[config.mk]
export PLATFORM = asap7
export DESIGN_NAME = adder_share_arb
export DESIGN_NICKNAME = d
export VERILOG_FILES = /design/src/rtl/adder_share_arb_pkg.sv /design/src/rtl/adder_share_arb_cra.sv /design/src/rtl/adder_share_arb_rr_arbiter.sv /design/src/rtl/adder_share_arb.sv
export SDC_FILE = /design/constraint.sdc
export NUM_CORES = 1
export LEC_CHECK = 0
export BUFFER_PORTS_ARGS = -buffer_cell BUFx2_ASAP7_75t_R
export CORE_MARGIN = 1
export CORE_UTILIZATION = 36
export CORNER = BC
export DETAILED_ROUTE_END_ITERATION = 10
export PLACE_DENSITY_LB_ADDON = 0.3
export SLEW_MARGIN = 20
export SYNTH_ARGS = -nofsm -noshare
export SYNTH_HDL_FRONTEND = slang
export SYNTH_SLANG_ARGS = --single-unit
export TNS_END_PERCENT = 30
[constraint.sdc]
# times in ps, capacitances in fF
create_clock -name clk -period 360 [get_ports clk]
set_clock_uncertainty 20 [all_clocks]
set_input_delay 0 -clock clk [delete_from_list [all_inputs] [get_ports clk]]
set_output_delay 0 -clock clk [all_outputs]
set_load 0.5 [all_outputs]
[src/rtl/adder_share_arb_pkg.sv]
// adder_share_arb_pkg: shared definitions for the time-shared adder arbiter.
//   state_t   - FSM state encoding (IDLE, SETTLE, RESP)
//   clog2     - id / counter width helper, never smaller than 1
//   slice_lo  - low bit of requester i's operand inside a packed bus
package adder_share_arb_pkg;

    typedef enum logic [1:0] {
        IDLE   = 2'd0,
        SETTLE = 2'd1,
        RESP   = 2'd2
    } state_t;

    function automatic int clog2(input int n);
        int r;
        r = 0;
        while ((1 << r) < n) r++;
        return (r < 1) ? 1 : r;
    endfunction

    function automatic int slice_lo(input int i, input int w);
        return i * w;
    endfunction

endpackage

[src/rtl/adder_share_arb_cra.sv]
// cra: plain ripple-carry adder, carry-in tied to 0.
//   a, b : width-bit operands
//   s    : width+1-bit sum, carry-out at bit width
// The carry chain is long and unregistered; callers hold the operands
// stable for several clocks before sampling s.
module cra #(
    parameter int width = 8
) (
    input  logic [width-1:0] a,
    input  logic [width-1:0] b,
    output logic [width:0]   s
);

    logic [width:0] c;

    assign c[0] = 1'b0;

    for (genvar i = 0; i < width; i++) begin : g_fa
        assign s[i]   = a[i] ^ b[i] ^ c[i];
        assign c[i+1] = (a[i] & b[i]) | (c[i] & (a[i] ^ b[i]));
    end

    assign s[width] = c[width];

endmodule

[src/rtl/adder_share_arb_rr_arbiter.sv]
// rr_arbiter: combinational round-robin arbiter.
//   req    : per-requester request
//   ptr    : index the search starts from (wraps modulo NREQ)
//   enable : when low no grant is issued
//   gnt    : one-hot (or zero) grant
//   gnt_id : index of the granted requester (0 when no grant)
module rr_arbiter
    import adder_share_arb_pkg::*;
#(
    parameter int NREQ = 4,
    parameter int IDW  = clog2(NREQ)
) (
    input  logic [NREQ-1:0] req,
    input  logic [IDW-1:0]  ptr,
    input  logic            enable,
    output logic [NREQ-1:0] gnt,
    output logic [IDW-1:0]  gnt_id
);

    logic           found;
    logic [IDW-1:0] idx;

    always_comb begin
        gnt    = '0;
        gnt_id = '0;
        found  = 1'b0;
        idx    = '0;
        for (int k = 0; k < NREQ; k++) begin
            idx = IDW'((int'(ptr) + k) % NREQ);
            if (enable && !found && req[idx]) begin
                gnt[idx] = 1'b1;
                gnt_id   = idx;
                found    = 1'b1;
            end
        end
    end

endmodule

[src/rtl/adder_share_arb.sv]
// adder_share_arb: one ripple-carry adder time-shared among NREQ requesters.
// Operands are registered and held for SETTLE_CYCLES clocks (multicycle
// carry path) before {carry, sum} is captured and offered on the result port.
//   clk, rst_n            : clock, asynchronous active-low reset
//   req_valid/req_ready   : per-requester handshake (ready one-hot or zero)
//   req_x, req_y          : packed operands, requester i at [i*width +: width]
//   res_valid/res_ready   : result handshake
//   res_s, res_id         : sum (carry at bit width) and owning requester
//   busy                  : high whenever the FSM is not in IDLE
//   res_ovf               : signed overflow flag, only with ADDER_SHARE_ARB_OVF_EN
`ifndef WIDTH
`define WIDTH 8
`endif
module adder_share_arb
    import adder_share_arb_pkg::*;
#(
    parameter int width         = `WIDTH,
    parameter int NREQ          = 4,
    parameter int SETTLE_CYCLES = 2,
    parameter int IDW           = clog2(NREQ),
    parameter int CW            = clog2(SETTLE_CYCLES)
) (
    input  logic                  clk,
    input  logic                  rst_n,
    input  logic [NREQ-1:0]       req_valid,
    output logic [NREQ-1:0]       req_ready,
    input  logic [NREQ*width-1:0] req_x,
    input  logic [NREQ*width-1:0] req_y,
    output logic                  res_valid,
    input  logic                  res_ready,
    output logic [width:0]        res_s,
    output logic [IDW-1:0]        res_id,
    output logic                  busy
`ifdef ADDER_SHARE_ARB_OVF_EN
    ,
    output logic                  res_ovf
`endif
);

    state_t           state;
    logic [IDW-1:0]   rr_ptr;
    logic [IDW-1:0]   id_r;
    logic [IDW-1:0]   gnt_id;
    logic [CW-1:0]    cnt;
    logic [width-1:0] x_r, y_r;
    logic [width:0]   sum;
    logic [NREQ-1:0]  gnt;
    logic             arb_en;
    logic [width-1:0] x_arr [NREQ];
    logic [width-1:0] y_arr [NREQ];

    for (genvar i = 0; i < NREQ; i++) begin : g_unpack
        assign x_arr[i] = req_x[slice_lo(i, width) +: width];
        assign y_arr[i] = req_y[slice_lo(i, width) +: width];
    end

    // Gating with rst_n keeps req_ready low while reset is held, even
    // though state already reads IDLE.
    assign arb_en = (state == IDLE) && rst_n;

    rr_arbiter #(.NREQ(NREQ), .IDW(IDW)) u_arb (
        .req    (req_valid),
        .ptr    (rr_ptr),
        .enable (arb_en),
        .gnt    (gnt),
        .gnt_id (gnt_id)
    );

    assign req_ready = gnt;

    cra #(.width(width)) u_cra (
        .a (x_r),
        .b (y_r),
        .s (sum)
    );

    always_ff @(posedge clk or negedge rst_n) begin
        if (!rst_n) begin
            state     <= IDLE;
            rr_ptr    <= '0;
            cnt       <= '0;
            x_r       <= '0;
            y_r       <= '0;
            id_r      <= '0;
            res_s     <= '0;
            res_id    <= '0;
            res_valid <= 1'b0;
            busy      <= 1'b0;
`ifdef ADDER_SHARE_ARB_OVF_EN
            res_ovf   <= 1'b0;
`endif
        end else begin
            case (state)
                IDLE: begin
                    if (|gnt) begin
                        x_r   <= x_arr[gnt_id];
                        y_r   <= y_arr[gnt_id];
                        id_r  <= gnt_id;
                        cnt   <= CW'(SETTLE_CYCLES - 1);
                        busy  <= 1'b1;
                        state <= SETTLE;
                    end
                end
                SETTLE: begin
                    if (cnt == '0) begin
                        res_s     <= sum;
                        res_id    <= id_r;
                        res_valid <= 1'b1;
`ifdef ADDER_SHARE_ARB_OVF_EN
                        res_ovf   <= (x_r[width-1] == y_r[width-1]) &&
                                     (sum[width-1] != x_r[width-1]);
`endif
                        state     <= RESP;
                    end else begin
                        cnt <= cnt - 1'b1;
                    end
                end
                RESP: begin
                    if (res_ready) begin
                        res_valid <= 1'b0;
                        busy      <= 1'b0;
                        // Pointer moves only here, so consumer stalls never
                        // shift the fairness order.
                        rr_ptr    <= (id_r == IDW'(NREQ - 1)) ? '0 : id_r + 1'b1;
                        state     <= IDLE;
                    end
                end
                default: state <= IDLE;
            endcase
        end
    end

endmodule

# After elaboration in Yosys (flattened, before gate mapping)

Cells that the tools add are included.

Register bits: 36
Output and inout bits: 17
Word-level logic and storage cells: 144
Input port bits: 71

Equal/unequal tests: 6
Multiplexer cells: 45
Reductions and logical operators: 27
Bitwise gates (word level): 42
$lt $le $gt $ge: 9
Add/sub/neg operators: 5

Operator list:

| kind                                                                                | number |
|---|---|
| 8-bit binary-select mux with 2-bit select                                           | 2 |
| 8-bit 2-to-1 mux                                                                    | 4 |
| 2-bit 2-to-1 mux                                                                    | 8 |
| 4-bit 2-to-1 mux                                                                    | 4 |
| 1-bit AND                                                                           | 15 |
| 1-bit 2-to-1 mux                                                                    | 15 |
| 1-bit XOR                                                                           | 15 |
| 1-bit logical AND                                                                   | 12 |
| 2-bit by 3-bit < comparator with 1-bit output, second input constant                | 4 |
| 4-bit OR                                                                            | 3 |
| 3-bit AND reduction                                                                 | 3 |
| 1-bit binary-select mux with 2-bit select                                           | 4 |
| 1-bit demux with 2-bit select                                                       | 4 |
| 2-bit by 1-bit greater-or-equal comparator with 1-bit output, second input constant | 4 |
| 2-bit AND reduction                                                                 | 4 |
| 1-bit OR                                                                            | 7 |
| 1-bit one-hot mux with 2 select lines                                               | 3 |
| 2-bit one-hot mux with 3 select lines                                               | 1 |
| 2-bit nonzero test                                                                  | 3 |
| 2-bit by 1-bit adder with 2-bit output, second input constant                       | 2 |
| 2-bit adder, second input constant                                                  | 2 |
| 2-bit == test, second input constant                                                | 2 |
| 2-bit != test, second input constant                                                | 2 |
| 4-bit OR reduction                                                                  | 1 |
| other kinds (8)                                                                     | 10 |

# Logic depth before layout (Yosys ltp)

Gate-level depths: netlist of the first run.

Depth in word-level cells: 20
Gate-level depth with buffers: 16
Mapped depth without buffers: 16

# By module

A second synthesis of the first run with hierarchy kept.

Cell total of the unflattened synthesis: 322
Area total of the unflattened synthesis: 46.262 sq um

Modules (own cells, without submodules):

| module          | cells an instance | area each (sq um) | times used | sequential area each (sq um) |
|---|---|---|---|---|
| adder_share_arb | 237               | 38.010            | 1          | 13.647 |
| rr_arbiter      | 62                | 5.949             | 1          | 0.000 |
| cra             | 23                | 2.304             | 1          | 0.000 |

# Least setup slack after synthesis of the first run

OpenSTA, ideal clock, no wires.

Path kind: flip-flop to flip-flop
Start point: reg y_r[0]
End point: reg res_s[7]
Buffers on the path: 0
Arrival time: 293.0 ps
Setup time: 14.7 ps
Clock period less this slack: 327.6 ps
Setup slack: 32.4 ps
Cell stages (with the launch flop): 17
Cell sequence: DFFASRHQNx1 > NOR2x1 > FAx1 > INVx1 > FAx1 > INVx1 > FAx1 > INVx1 > FAx1 > INVx1 > FAx1 > INVx1 > FAx1 > INVx1 > FAx1 > NAND2x1 > OA21x2

Longest elaborated chain between the ends: 14

RTL lines:

| item                     | RTL line                  | text |
|---|---|---|
| start: declaration       | adder_share_arb.sv:45     | `logic [width-1:0] x_r, y_r;` |
| start signal: assignment | adder_share_arb.sv:97     | `y_r <= y_arr[gnt_id];` |
| 1-bit AND (2 in series)  | adder_share_arb_cra.sv:20 | `assign c[i+1] = (a[i] & b[i]) \| (c[i] & (a[i] ^ b[i]));` |
| 1-bit OR                 | adder_share_arb_cra.sv:20 |  |
| 1-bit AND                | adder_share_arb_cra.sv:20 |  |
| 1-bit OR                 | adder_share_arb_cra.sv:20 |  |
| 1-bit AND                | adder_share_arb_cra.sv:20 |  |
| 1-bit OR                 | adder_share_arb_cra.sv:20 |  |
| 1-bit AND                | adder_share_arb_cra.sv:20 |  |
| 1-bit OR                 | adder_share_arb_cra.sv:20 |  |
| 1-bit AND                | adder_share_arb_cra.sv:20 |  |
| 1-bit OR                 | adder_share_arb_cra.sv:20 |  |
| 1-bit AND                | adder_share_arb_cra.sv:20 |  |
| 1-bit OR                 | adder_share_arb_cra.sv:20 |  |
| 1-bit XOR                | adder_share_arb_cra.sv:19 | `assign s[i] = a[i] ^ b[i] ^ c[i];` |
| end signal: assignment   | adder_share_arb.sv:106    | `res_s <= sum;` |
| end: declaration         | adder_share_arb.sv:31     | `output logic [width:0] res_s,` |

Every way passes these cells.
A chain may end at the register's enable or synchronous reset.

# Worst setup path after layout of the first run

Start point: reg rr_ptr[0]
End point: reg y_r[3]

Longest elaborated chain between the ends: 20

RTL lines:

| item                                                                                   | RTL line               | text |
|---|---|---|
| start: declaration                                                                     | adder_share_arb.sv:41  | `logic [IDW-1:0] rr_ptr;` |
| start signal: assignment                                                               | adder_share_arb.sv:124 | `rr_ptr <= (id_r == IDW'(NREQ - 1)) ? '0 : id_r + 1'b1;` |
| branches (longest 20 deep; another with 2-bit by 3-bit < comparator with 1-bit output) | n/a                    |  |

Several ways; the timed one is not identified. The select of a mux whose other input is x is not followed.

==> flow_metrics.env, run 1 <==
export IMPL_final_util=0.544
export IMPL_maxClockFrequency_mhz=2830
export IMPL_worst_r2r_endpoint="y_r[3]"
export IMPL_rrSetupSlack_ps=7
export IMPL_r2r_worst_path_cells=11
export IMPL_timing_max_slew_rel_slack=0.598
export IMPL_layout_cell_share_with_drive_strength_beyond_1=0.538
export IMPL_tightest_slew_ps=129
export IMPL_crit_path_end_kind="flip-flop"
export IMPL_final_min_period_over_clock_period=0.980
export IMPL_finalWeightedCongestion=0.526
export IMPL_startpoint_of_the_worst_slack_reg_to_reg_timing_path="rr_ptr[0]"
export IMPL_cts_htree_levels=2
export IMPL_timing_critical_path_slowest_stage_cell="DFFASRHQNx1"
export IMPL_cp_arrival_ps=359
export IMPL_power_frac_comb=0.719
export IMPL_first_global_vias=3513
export IMPL_ys_types=32
export IMPL_worstSetupPathDepth=11
export IMPL_crit_path_max_fanout=25
export IMPL_hold_depth=7
export IMPL_critical_path_startpoint_type="flip-flop"
export IMPL_slowest_delay_ps=67
export IMPL_detail_route_drc_violations=0
export IMPL_hold_path_class="input port to flip-flop"
export IMPL_cp_buffers_inverters=5
export IMPL_dpl_hpwl_um=695
export IMPL_drt_total_wl_um=987
export IMPL_grt_setup_unrepaired="yes"
export IMPL_dp_cells=481
export IMPL_insertion_delay_ps=39
export IMPL_holdCritStartpoint="req_y[30]"
export IMPL_final_setup_viol_count=0
export IMPL_avgRoutedWirePerCell_um=1.59
export IMPL_vias_per_cell=6.05
export IMPL_grt_overflow_total=0
export IMPL_crit_top_cell="BUFx2"
export IMPL_p_per_area_mw_per_mm2=24700
export IMPL_required_ps=367
export IMPL_period_minus_slack_ps=353
export IMPL_syn_avg_cell_area_sq_um=0.134
export IMPL_ir_drop_worst_case_vdd_v=0.00648
export IMPL_mappedNetlistArea_sq_um=40.0
export IMPL_grt_max_degree=34
export IMPL_mostFrequentLayoutCell="BUFx2"
export IMPL_total_switching_power_uw=593
export IMPL_post_layout_total_power_mw=1.44
export IMPL_tritoncts="built"
export IMPL_fp_dieW_um=12.5
export IMPL_core_region_area_sq_um=107
export IMPL_std_cell_rows=38
export IMPL_min_delay_endpoint="y_r[6]"
export IMPL_timing_max_transition_violations_final=0
export IMPL_seq_power_share=0.220
export IMPL_leading_cell_types_in_the_layout_fill_and_taps_excluded="BUFx2 (225), INVx1 (42), DFFASRHQNx1 (36), TIEHIx1 (36), AND3x1 (33)"
export IMPL_clkSinkCount=36
export IMPL_cts_resized=0
export IMPL_fp_dieH_um=12.5
export IMPL_p_int_uw=850
export IMPL_critical_path_top_delay_family="compound AO/OA/AOI/OAI gates"
export IMPL_finalHoldWorstSlack_ps=-0.785
export IMPL_cts_buffers=5
export IMPL_violations="hold timing"
export IMPL_maxCapViolCount=0
export IMPL_floorplan_initialDensity=0.372
export IMPL_startpoint_to_endpoint_class_of_the_critical_path="flip-flop to flip-flop"
export IMPL_nets=623
export IMPL_buffer_ports_inserted=87
export IMPL_grt_total_usage=0.0739
export IMPL_fin_cells=622
export IMPL_final_area_sq_um=58.5
export IMPL_synth_seq_cells=36
export IMPL_crit_path_cell_trace="INVx3 -> AO211x2 -> AO211x2 -> AO32x1 -> BUFx3 -> AND3x1 -> AO21x1 -> BUFx2 -> AO221x1 -> BUFx2 -> BUFx2"
export IMPL_ys_seq_area_frac=0.341
export IMPL_swShare=0.411
export IMPL_io_pins=88
export IMPL_ctsRootBufferMaster="BUFx2"
export IMPL_clock_power_share=0.061
export IMPL_dr_first_iter_drc_count=77
export IMPL_outcome="finished with violations"
export IMPL_finalHoldViolCount=1
export IMPL_placed_area_sq_um=48.1
export IMPL_ys_warnings_count=1
export IMPL_detailedRoute_firstPassIterationCount=4
export IMPL_postSynth_topFlopCell="DFFASRHQNx1"
export IMPL_async_flop_share=1.00
export IMPL_clk_path_buf_depth=2
export IMPL_ant_nets=0
export IMPL_synthCells=299
export IMPL_antenna_cells=0
export IMPL_vias=3766
export IMPL_layout_filler_cells=566
export IMPL_global_route_wire_length_before_repair_um=1500
export IMPL_areaGrowthSynthToFinish_pct=46.4
export IMPL_leakage_power_nw=29.1
export IMPL_fp_dieArea_sq_um=157
export IMPL_register_clock_pin_slew_on_the_reported_worst_setup_and_hold_paths_ps=25
## what timing repair did
item,CTS,global route
setup endpoints to repair,0,2
setup buffers,0,1
endpoints found under the hold margin,57,10
hold buffers,103,29
## cell type report
| type | instances | area [sq um] | area share |
|---|---|---|---|
| tie cells | 36 | 1.57 | 0.0269 |
| multi-input cells | 196 | 21.8 | 0.373 |
| clock inverters | 1 | 0.0875 | 0.00149 |
| inverters | 44 | 1.97 | 0.0336 |
| well taps | 76 | 2.22 | 0.0379 |
| flip-flops and latches | 36 | 13.6 | 0.233 |
| clock buffers | 7 | 0.612 | 0.0105 |
| repair buffers | 226 | 16.6 | 0.283 |
## worst max-delay path by stage
stage / from / slack, ps / endpoint
2_1_floorplan: y_r[0] / 32 / res_s[7]
4_1_cts: rr_ptr[0] / 12 / y_r[2]
3_3_place_gp: y_r[0] / 23 / res_s[7]
6_report: rr_ptr[0] / 7 / y_r[3]
3_5_place_dp: y_r[0] / 18 / res_s[7]
5_1_grt: rr_ptr[0] / -0.6 / y_r[6]
## worst register-to-register path, stage delays in order (launching register included)
cell and delay [ps]:
DFFASRHQNx1 67, INVx3 31, AO211x2 35, AO211x2 27, AO32x1 29, BUFx3 31, AND3x1 32, AO21x1 12
BUFx2 13, AO221x1 19, BUFx2 14, BUFx2 12
## state kept, by name, summed over array words and instances, names as in the netlist
register   count
cnt            1
id_r           2
res_s          9
busy           1
res_valid      1
x_r            8
rr_ptr         2
y_r            8
state          2
res_id         2
## layer usage
layer  routed length (um)  part of all wire  vias up  GRT usage
M7                      0                 0        -          0
M6                      0                 0        0          0
M5                     60             0.061        0     0.0269
M4                     80             0.081       58     0.0198
M3                    489              0.50      224      0.153
M2                    357              0.36     2004      0.161
M1                      -                 -     1480          -
## kinds of logic (layout without fill, tap and decap cells)
group | Yosys count | after routing | synth area share
AOI/OAI and AO/OA | 102 | 102 | 0.314
and+or+nand+nor | 85 | 85 | 0.188
buffers and inverters | 66 | 278 | 0.111
DFF | 36 | 36 | 0.341
adders and majority gates | 7 | 7 | 0.0358
xor gates and xnor gates | 2 | 2 | 0.00803
other | 1 | 36 | 0.00109
## synth_stat cells (7+ instances only)
cell / count / area [sq um]
INVx1: 42 / 1.84
NAND2x1: 16 / 1.40
AO21x1: 32 / 2.80
BUFx2: 7 / 0.510
AO221x1: 10 / 1.46
AND2x2: 19 / 1.66
OR3x1: 7 / 0.612
BUFx6f: 10 / 1.46
FAx1: 7 / 1.43
DFFASRHQNx1: 36 / 13.6
OA21x2: 16 / 1.63
AND3x1: 33 / 2.89
AOI211x1: 7 / 1.22
AOI21x1: 7 / 0.816
## through the flow
step                      worst slack, ps  hold WS, ps  TNS (ps)
final                                7.26       -0.785         0
after CTS                            11.7        -18.4         0
after global placement               23.3        -19.0         0
after floorplan                      32.4        -36.9         0
after global routing               -0.624        0.418    -0.624
after detailed placement             17.7        -18.9         0
## power groups by stage
stage	clock network, mW	registers (mW)	logic (mW)
CTS	0.0886	0.319	1.01
floorplan	0	0.316	0.808
detailed placement	0	0.324	0.855
global route	0.0927	0.321	1.08
global placement	0	0.322	0.848
finish	0.0878	0.318	1.04
(Power assumes the default switching activity.)
==> inputs of run 2 (changes only) <==
- REMOVE_ABC_BUFFERS: not set -> 1
==> run 2 against run 1 <==
The run still ends with hold timing unresolved. First-iteration DRC count fell by 17%. Worst setup slack better by 2.2 ps. Global-route usage is 0.33 points higher. Sequential power about the same. Critical endpoint is now x_r[7]. Die area is the same. Non-clock buffer count down 4. Worst hold slack worse by 0.20 ps. Flip-flop and latch count is the same. Critical path depth unchanged. Power about the same. Clock power rose by 5.1%.
==> flow_metrics.env, run 2 (synthesized netlist as in run 1, its figures left out) <==
export IMPL_grt_max_degree=37
export IMPL_fp_dieH_um=12.5
export IMPL_floorplan_initialDensity=0.372
export IMPL_nets=619
export IMPL_final_min_period_over_clock_period=0.974
export IMPL_avgRoutedWirePerCell_um=1.59
export IMPL_leakage_power_nw=29.0
export IMPL_insertion_delay_ps=38
export IMPL_drt_total_wl_um=983
export IMPL_finalWeightedCongestion=0.531
export IMPL_hold_path_class="input port to flip-flop"
export IMPL_largest_register_ffs=9
export IMPL_leading_cell_types_in_the_layout_fill_and_taps_excluded="BUFx2 (221), INVx1 (42), DFFASRHQNx1 (36), TIEHIx1 (36), AND3x1 (33)"
export IMPL_fp_dieArea_sq_um=157
export IMPL_cts_buffers=5
export IMPL_ctsRootBufferMaster="BUFx2"
export IMPL_first_global_vias=3541
export IMPL_total_switching_power_uw=587
export IMPL_core_region_area_sq_um=107
export IMPL_period_minus_slack_ps=351
export IMPL_p_per_area_mw_per_mm2=24800
export IMPL_layout_cell_share_with_drive_strength_beyond_1=0.534
export IMPL_violations="hold timing"
export IMPL_global_route_wire_length_before_repair_um=1580
export IMPL_register_clock_pin_slew_on_the_reported_worst_setup_and_hold_paths_ps=24
export IMPL_grt_setup_unrepaired="yes"
export IMPL_layout_top_registers="res_s (9), x_r (8), y_r (8)"
export IMPL_power_frac_comb=0.716
export IMPL_post_place_ws_ps=18.0
export IMPL_startpoint_to_endpoint_class_of_the_critical_path="flip-flop to flip-flop"
export IMPL_clkSinkCount=36
export IMPL_std_cell_rows=38
export IMPL_grt_total_usage=0.0772
export IMPL_vias_per_cell=5.99
export IMPL_outcome="finished with violations"
export IMPL_crit_path_max_fanout=25
export IMPL_cts_htree_levels=2
export IMPL_largest_register="res_s"
export IMPL_areaGrowthSynthToFinish_pct=45.7
export IMPL_ir_drop_worst_case_vdd_v=0.00977
export IMPL_final_area_sq_um=58.2
export IMPL_crit_path_end_kind="flip-flop"
export IMPL_cp_arrival_ps=356
export IMPL_buffer_ports_inserted=87
export IMPL_finalHoldWorstSlack_ps=-0.984
export IMPL_mostFrequentLayoutCell="BUFx2"
export IMPL_seq_power_share=0.220
export IMPL_timing_max_transition_violations_final=0
export IMPL_clk_path_buf_depth=2
export IMPL_grt_overflow_total=0
export IMPL_detailroute_wirelength_m4_um=122
export IMPL_clock_power_share=0.064
export IMPL_fp_dieW_um=12.5
export IMPL_required_ps=366
export IMPL_post_route_worst_setup_slack_ps=9.46
export IMPL_layout_filler_cells=561
export IMPL_swShare=0.406
export IMPL_detail_route_drc_violations=0
export IMPL_tightest_slew_ps=137
export IMPL_finalHoldViolCount=1
export IMPL_detailedRoute_firstPassIterationCount=4
export IMPL_routed_wl_m3_um=499
export IMPL_io_pins=88
export IMPL_placed_area_sq_um=48.1
export IMPL_antenna_cells=0
export IMPL_timing_max_slew_rel_slack=0.573
export IMPL_dpl_hpwl_um=667
export IMPL_ant_nets=0
export IMPL_dr_first_iter_drc_count=64
export IMPL_critical_path_startpoint_type="flip-flop"
export IMPL_wl_m2_um=323
export IMPL_vias=3696
export IMPL_final_setup_viol_count=0
export IMPL_tns_ps=0
export IMPL_tritoncts="built"
export IMPL_maxClockFrequency_mhz=2850
export IMPL_maxCapViolCount=0
export IMPL_p_int_uw=857
[run 2: cell types whose count changed in the layout (fill, tap and decap cells not counted), sizes merged]
cell,change
BUF,-4
INV,-1
[run 2: routing by layer]
layer,GRT usage,share of wire
M2,0.156,0.33
M3,0.161,0.51
M4,0.0406,0.12
M5,0.0199,0.038
M6,0,0
M7,0,0
[run 2: critical path: stages (launching register included)]
cell and delay (ps):
DFFASRHQNx1 67, INVx3 29, AO211x2 34, AO211x2 26, AO32x1 29, BUFx3 30
AND3x1 21, AO21x1 11, BUFx2 13, AO221x1 20, BUFx2 13, BUFx2 12
[run 2: through the flow]
step	utilization	power, mW	cells
floorplan	-	1.02	312
global placement	0.448	1.17	481
detailed placement	0.448	1.17	481
CTS	0.524	1.42	591
global route	0.542	1.51	617
finish	0.542	1.44	617
[run 2: area by class of cell]
class,instances,area (sq um),share of cell area
clock buffers,7,0.714,0.0123
inverters,44,1.97,0.0338
multi-input cells,196,21.8,0.375
flip-flops and latches,36,13.6,0.234
well taps,76,2.22,0.0381
tie cells,36,1.57,0.0270
repair buffers,222,16.3,0.279
[run 2: final timing paths]
check	depth (start not counted)	to	startpoint	slack, ps
worst max-delay path	11	x_r[7]	rr_ptr[0]	9
worst min-delay path	7	x_r[5]	req_x[29]	-1
worst max register to register	11	x_r[7]	rr_ptr[0]	9
worst min register to register	1	busy	busy	19
max in group asynchronous	5	busy	rst_n	280
min in group asynchronous	5	x_r[6]	rst_n	5
[run 2: power by group through the flow]
stage,combinational [mW],clock [mW],sequential (mW)
after floorplan,0.690,0,0.327
after CTS,1.01,0.0927,0.318
final,1.03,0.0923,0.318
after detailed placement,0.850,0,0.323
after global placement,0.845,0,0.322
after global routing,1.09,0.0971,0.323
[run 2: timing repair]
item / CTS / global route
resized for setup: 0 / 0
hold buffers: 103 / 26
setup buffers: 0 / 0
endpoints found under the setup margin: 0 / 3
endpoints found under the hold margin: 57 / 8
==> inputs of run 3 (changes only) <==
- clock period: 360 -> 345 ps (I/O delays scaled with it)
==> run 3 against run 2 <==
Cell area up 1.4%. The flow now finishes without violations. Final cell count rose by 1.5%. Global-route usage shrank 0.21 points. Sequential share of layout area down 0.32 points. Critical path type unchanged. Critical endpoint is now res_s[7]. Fmax rose by 4.7%. Combinational power rose by 7%. Flip-flop and latch count is the same. First-iteration DRC count fell by 42%.
==> flow_metrics.env, run 3 (synthesized netlist as in run 1, its figures left out) <==
export IMPL_vias_per_cell=5.90
export IMPL_final_setup_viol_count=0
export IMPL_dr_first_iter_drc_count=37
export IMPL_maxCapViolCount=0
export IMPL_core_region_area_sq_um=107
export IMPL_largest_register_ffs=9
export IMPL_layout_top_registers="res_s (9), x_r (8), y_r (8)"
export IMPL_global_route_wire_length_before_repair_um=1530
export IMPL_grt_setup_unrepaired="yes"
export IMPL_cts_htree_levels=2
export IMPL_std_cell_rows=38
export IMPL_timing_critical_path_slowest_stage_cell="DFFASRHQNx1"
export IMPL_nets=628
export IMPL_floorplan_initialDensity=0.372
export IMPL_timing_max_transition_violations_final=0
export IMPL_p_per_area_mw_per_mm2=25700
export IMPL_critical_path_startpoint_type="flip-flop"
export IMPL_dpl_hpwl_um=686
export IMPL_crit_top_cell="FAx1"
export IMPL_ir_drop_worst_case_vdd_v=0.00836
export IMPL_startpoint_to_endpoint_class_of_the_critical_path="flip-flop to flip-flop"
export IMPL_clkSinkCount=36
export IMPL_p_int_uw=906
export IMPL_total_switching_power_uw=613
export IMPL_ctsRootBufferMaster="BUFx2"
export IMPL_layout_cell_share_with_drive_strength_beyond_1=0.542
export IMPL_detailedRoute_firstPassIterationCount=4
export IMPL_seq_power_share=0.215
export IMPL_register_clock_pin_slew_on_the_reported_worst_setup_and_hold_paths_ps=22
export IMPL_detail_route_drc_violations=0
export IMPL_cts_resized=0
export IMPL_final_util=0.549
export IMPL_maxClockFrequency_mhz=2990
export IMPL_fp_dieArea_sq_um=157
export IMPL_crit_path_max_fanout=2
export IMPL_finalWeightedCongestion=0.541
export IMPL_startpoint_of_the_worst_slack_reg_to_reg_timing_path="x_r[0]"
export IMPL_multi_input_comb_area_sq_um=21.8
export IMPL_areaGrowthSynthToFinish_pct=47.8
export IMPL_vias=3691
export IMPL_swShare=0.404
export IMPL_tns_ps=0
export IMPL_required_ps=350
export IMPL_tightest_slew_ps=140
export IMPL_r2r_worst_path_cells=16
export IMPL_register_area_sq_um=13.6
export IMPL_hold_depth=6
export IMPL_cts_buffers=5
export IMPL_grt_overflow_total=0
export IMPL_fp_dieH_um=12.5
export IMPL_power_frac_comb=0.722
export IMPL_crit_path_end_kind="flip-flop"
export IMPL_mostFrequentLayoutCell="BUFx2"
export IMPL_leakage_power_nw=29.7
export IMPL_timing_max_slew_rel_slack=0.564
export IMPL_final_min_period_over_clock_period=0.970
export IMPL_hold_path_class="input port to flip-flop"
export IMPL_clock_power_share=0.063
export IMPL_clk_path_buf_depth=2
export IMPL_leading_cell_types_in_the_layout_fill_and_taps_excluded="BUFx2 (223), INVx1 (42), DFFASRHQNx1 (36), TIEHIx1 (36), AND3x1 (33)"
export IMPL_buffer_ports_inserted=87
export IMPL_rrSetupSlack_ps=10
export IMPL_outcome="finished, final reports clean"
export IMPL_io_pins=88
export IMPL_largest_register="res_s"
export IMPL_first_global_vias=3483
export IMPL_period_minus_slack_ps=335
export IMPL_fin_cells=626
export IMPL_antenna_cells=0
export IMPL_crit_path_cell_trace="NOR2x1 -> FAx1 -> INVx1 -> FAx1 -> INVx1 -> FAx1 -> INVx1 -> FAx1 -> INVx1 -> FAx1 -> INVx1 -> FAx1 -> INVx1 -> FAx1 -> NAND2x1 -> OA21x2"
export IMPL_dp_cells=486
export IMPL_finalHoldViolCount=0
export IMPL_layout_filler_cells=555
export IMPL_slowest_delay_ps=47
export IMPL_insertion_delay_ps=38
export IMPL_worst_r2r_endpoint="res_s[7]"
export IMPL_drt_total_wl_um=955
export IMPL_min_delay_endpoint="y_r[1]"
export IMPL_grt_max_degree=37
export IMPL_cp_arrival_ps=340
export IMPL_avgRoutedWirePerCell_um=1.53
export IMPL_grt_total_usage=0.0751
export IMPL_ant_nets=0
export IMPL_fp_dieW_um=12.5
export IMPL_holdCritStartpoint="req_y[25]"
export IMPL_tritoncts="built"
run 3: cell count changes in the layout (fill, tap and decap cells not counted):
| cell | change |
|---|---|
| BUFx6f | +1 |
| BUFx3 | +6 |
| BUFx2 | +2 |
run 3: cell type report:
type	count	area share
tie cells	36	0.0267
repair buffers	231	0.289
inverters	44	0.0333
flip-flops and latches	36	0.231
well taps	76	0.0375
clock buffers	7	0.0121
multi-input cells	196	0.370
run 3: worst max-delay path: cells and delay by family, from the launching register on:
kind	cells	cell delay, ps
and+or+nand+nor	2	26
buffers and inverters	6	74
AOI/OAI and AO/OA	1	19
DFF	1	47
adders and majority gates	7	136
run 3: per-stage QoR:
stage / total power [mW] / instance area [sq um] / setup WS (ps) / hold slack, ps
after floorplan: 1.06 / 39.0 / -46.6 / -36.9
after global placement: 1.23 / 48.6 / 12.0 / -1.70
after detailed placement: 1.24 / 48.6 / 6.73 / -1.85
after CTS: 1.49 / 56.8 / 2.69 / -17.5
after global routing: 1.58 / 59.0 / -6.90 / 0.0598
final: 1.52 / 59.0 / 10.3 / 0.469
run 3: power by group through the flow:
stage	clock (mW)	combinational, mW	sequential, mW
global placement	0	0.894	0.337
floorplan	0	0.720	0.342
finish	0.0954	1.10	0.327
global route	0.101	1.15	0.332
detailed placement	0	0.901	0.338
CTS	0.0969	1.06	0.333
run 3: timing repair:
| action | 4_1_cts | 5_1_grt |
|---|---|---|
| setup endpoints to repair | 0 | 8 |
| setup buffers | 0 | 2 |
| hold buffers | 103 | 28 |
| hold endpoints to repair | 57 | 12 |
run 3: layer usage:
layer  global-route usage  vias to the layer above  wire (um)
M1                      -                     1488          -
M4                 0.0375                       36        125
M7                      0                        -          0
M2                  0.152                     1949        321
M6                      0                        0          0
M5                 0.0153                        0         28
M3                  0.161                      218        479
run 3: worst max path at each step:
stage / start / end / slack [ps]
4_1_cts: y_r[0] / res_s[7] / 3
2_1_floorplan: rr_ptr[1] / x_r[3] / -47
5_1_grt: x_r[0] / res_s[7] / -7
3_3_place_gp: y_r[0] / res_s[7] / 12
3_5_place_dp: y_r[0] / res_s[7] / 7
6_report: x_r[0] / res_s[7] / 10
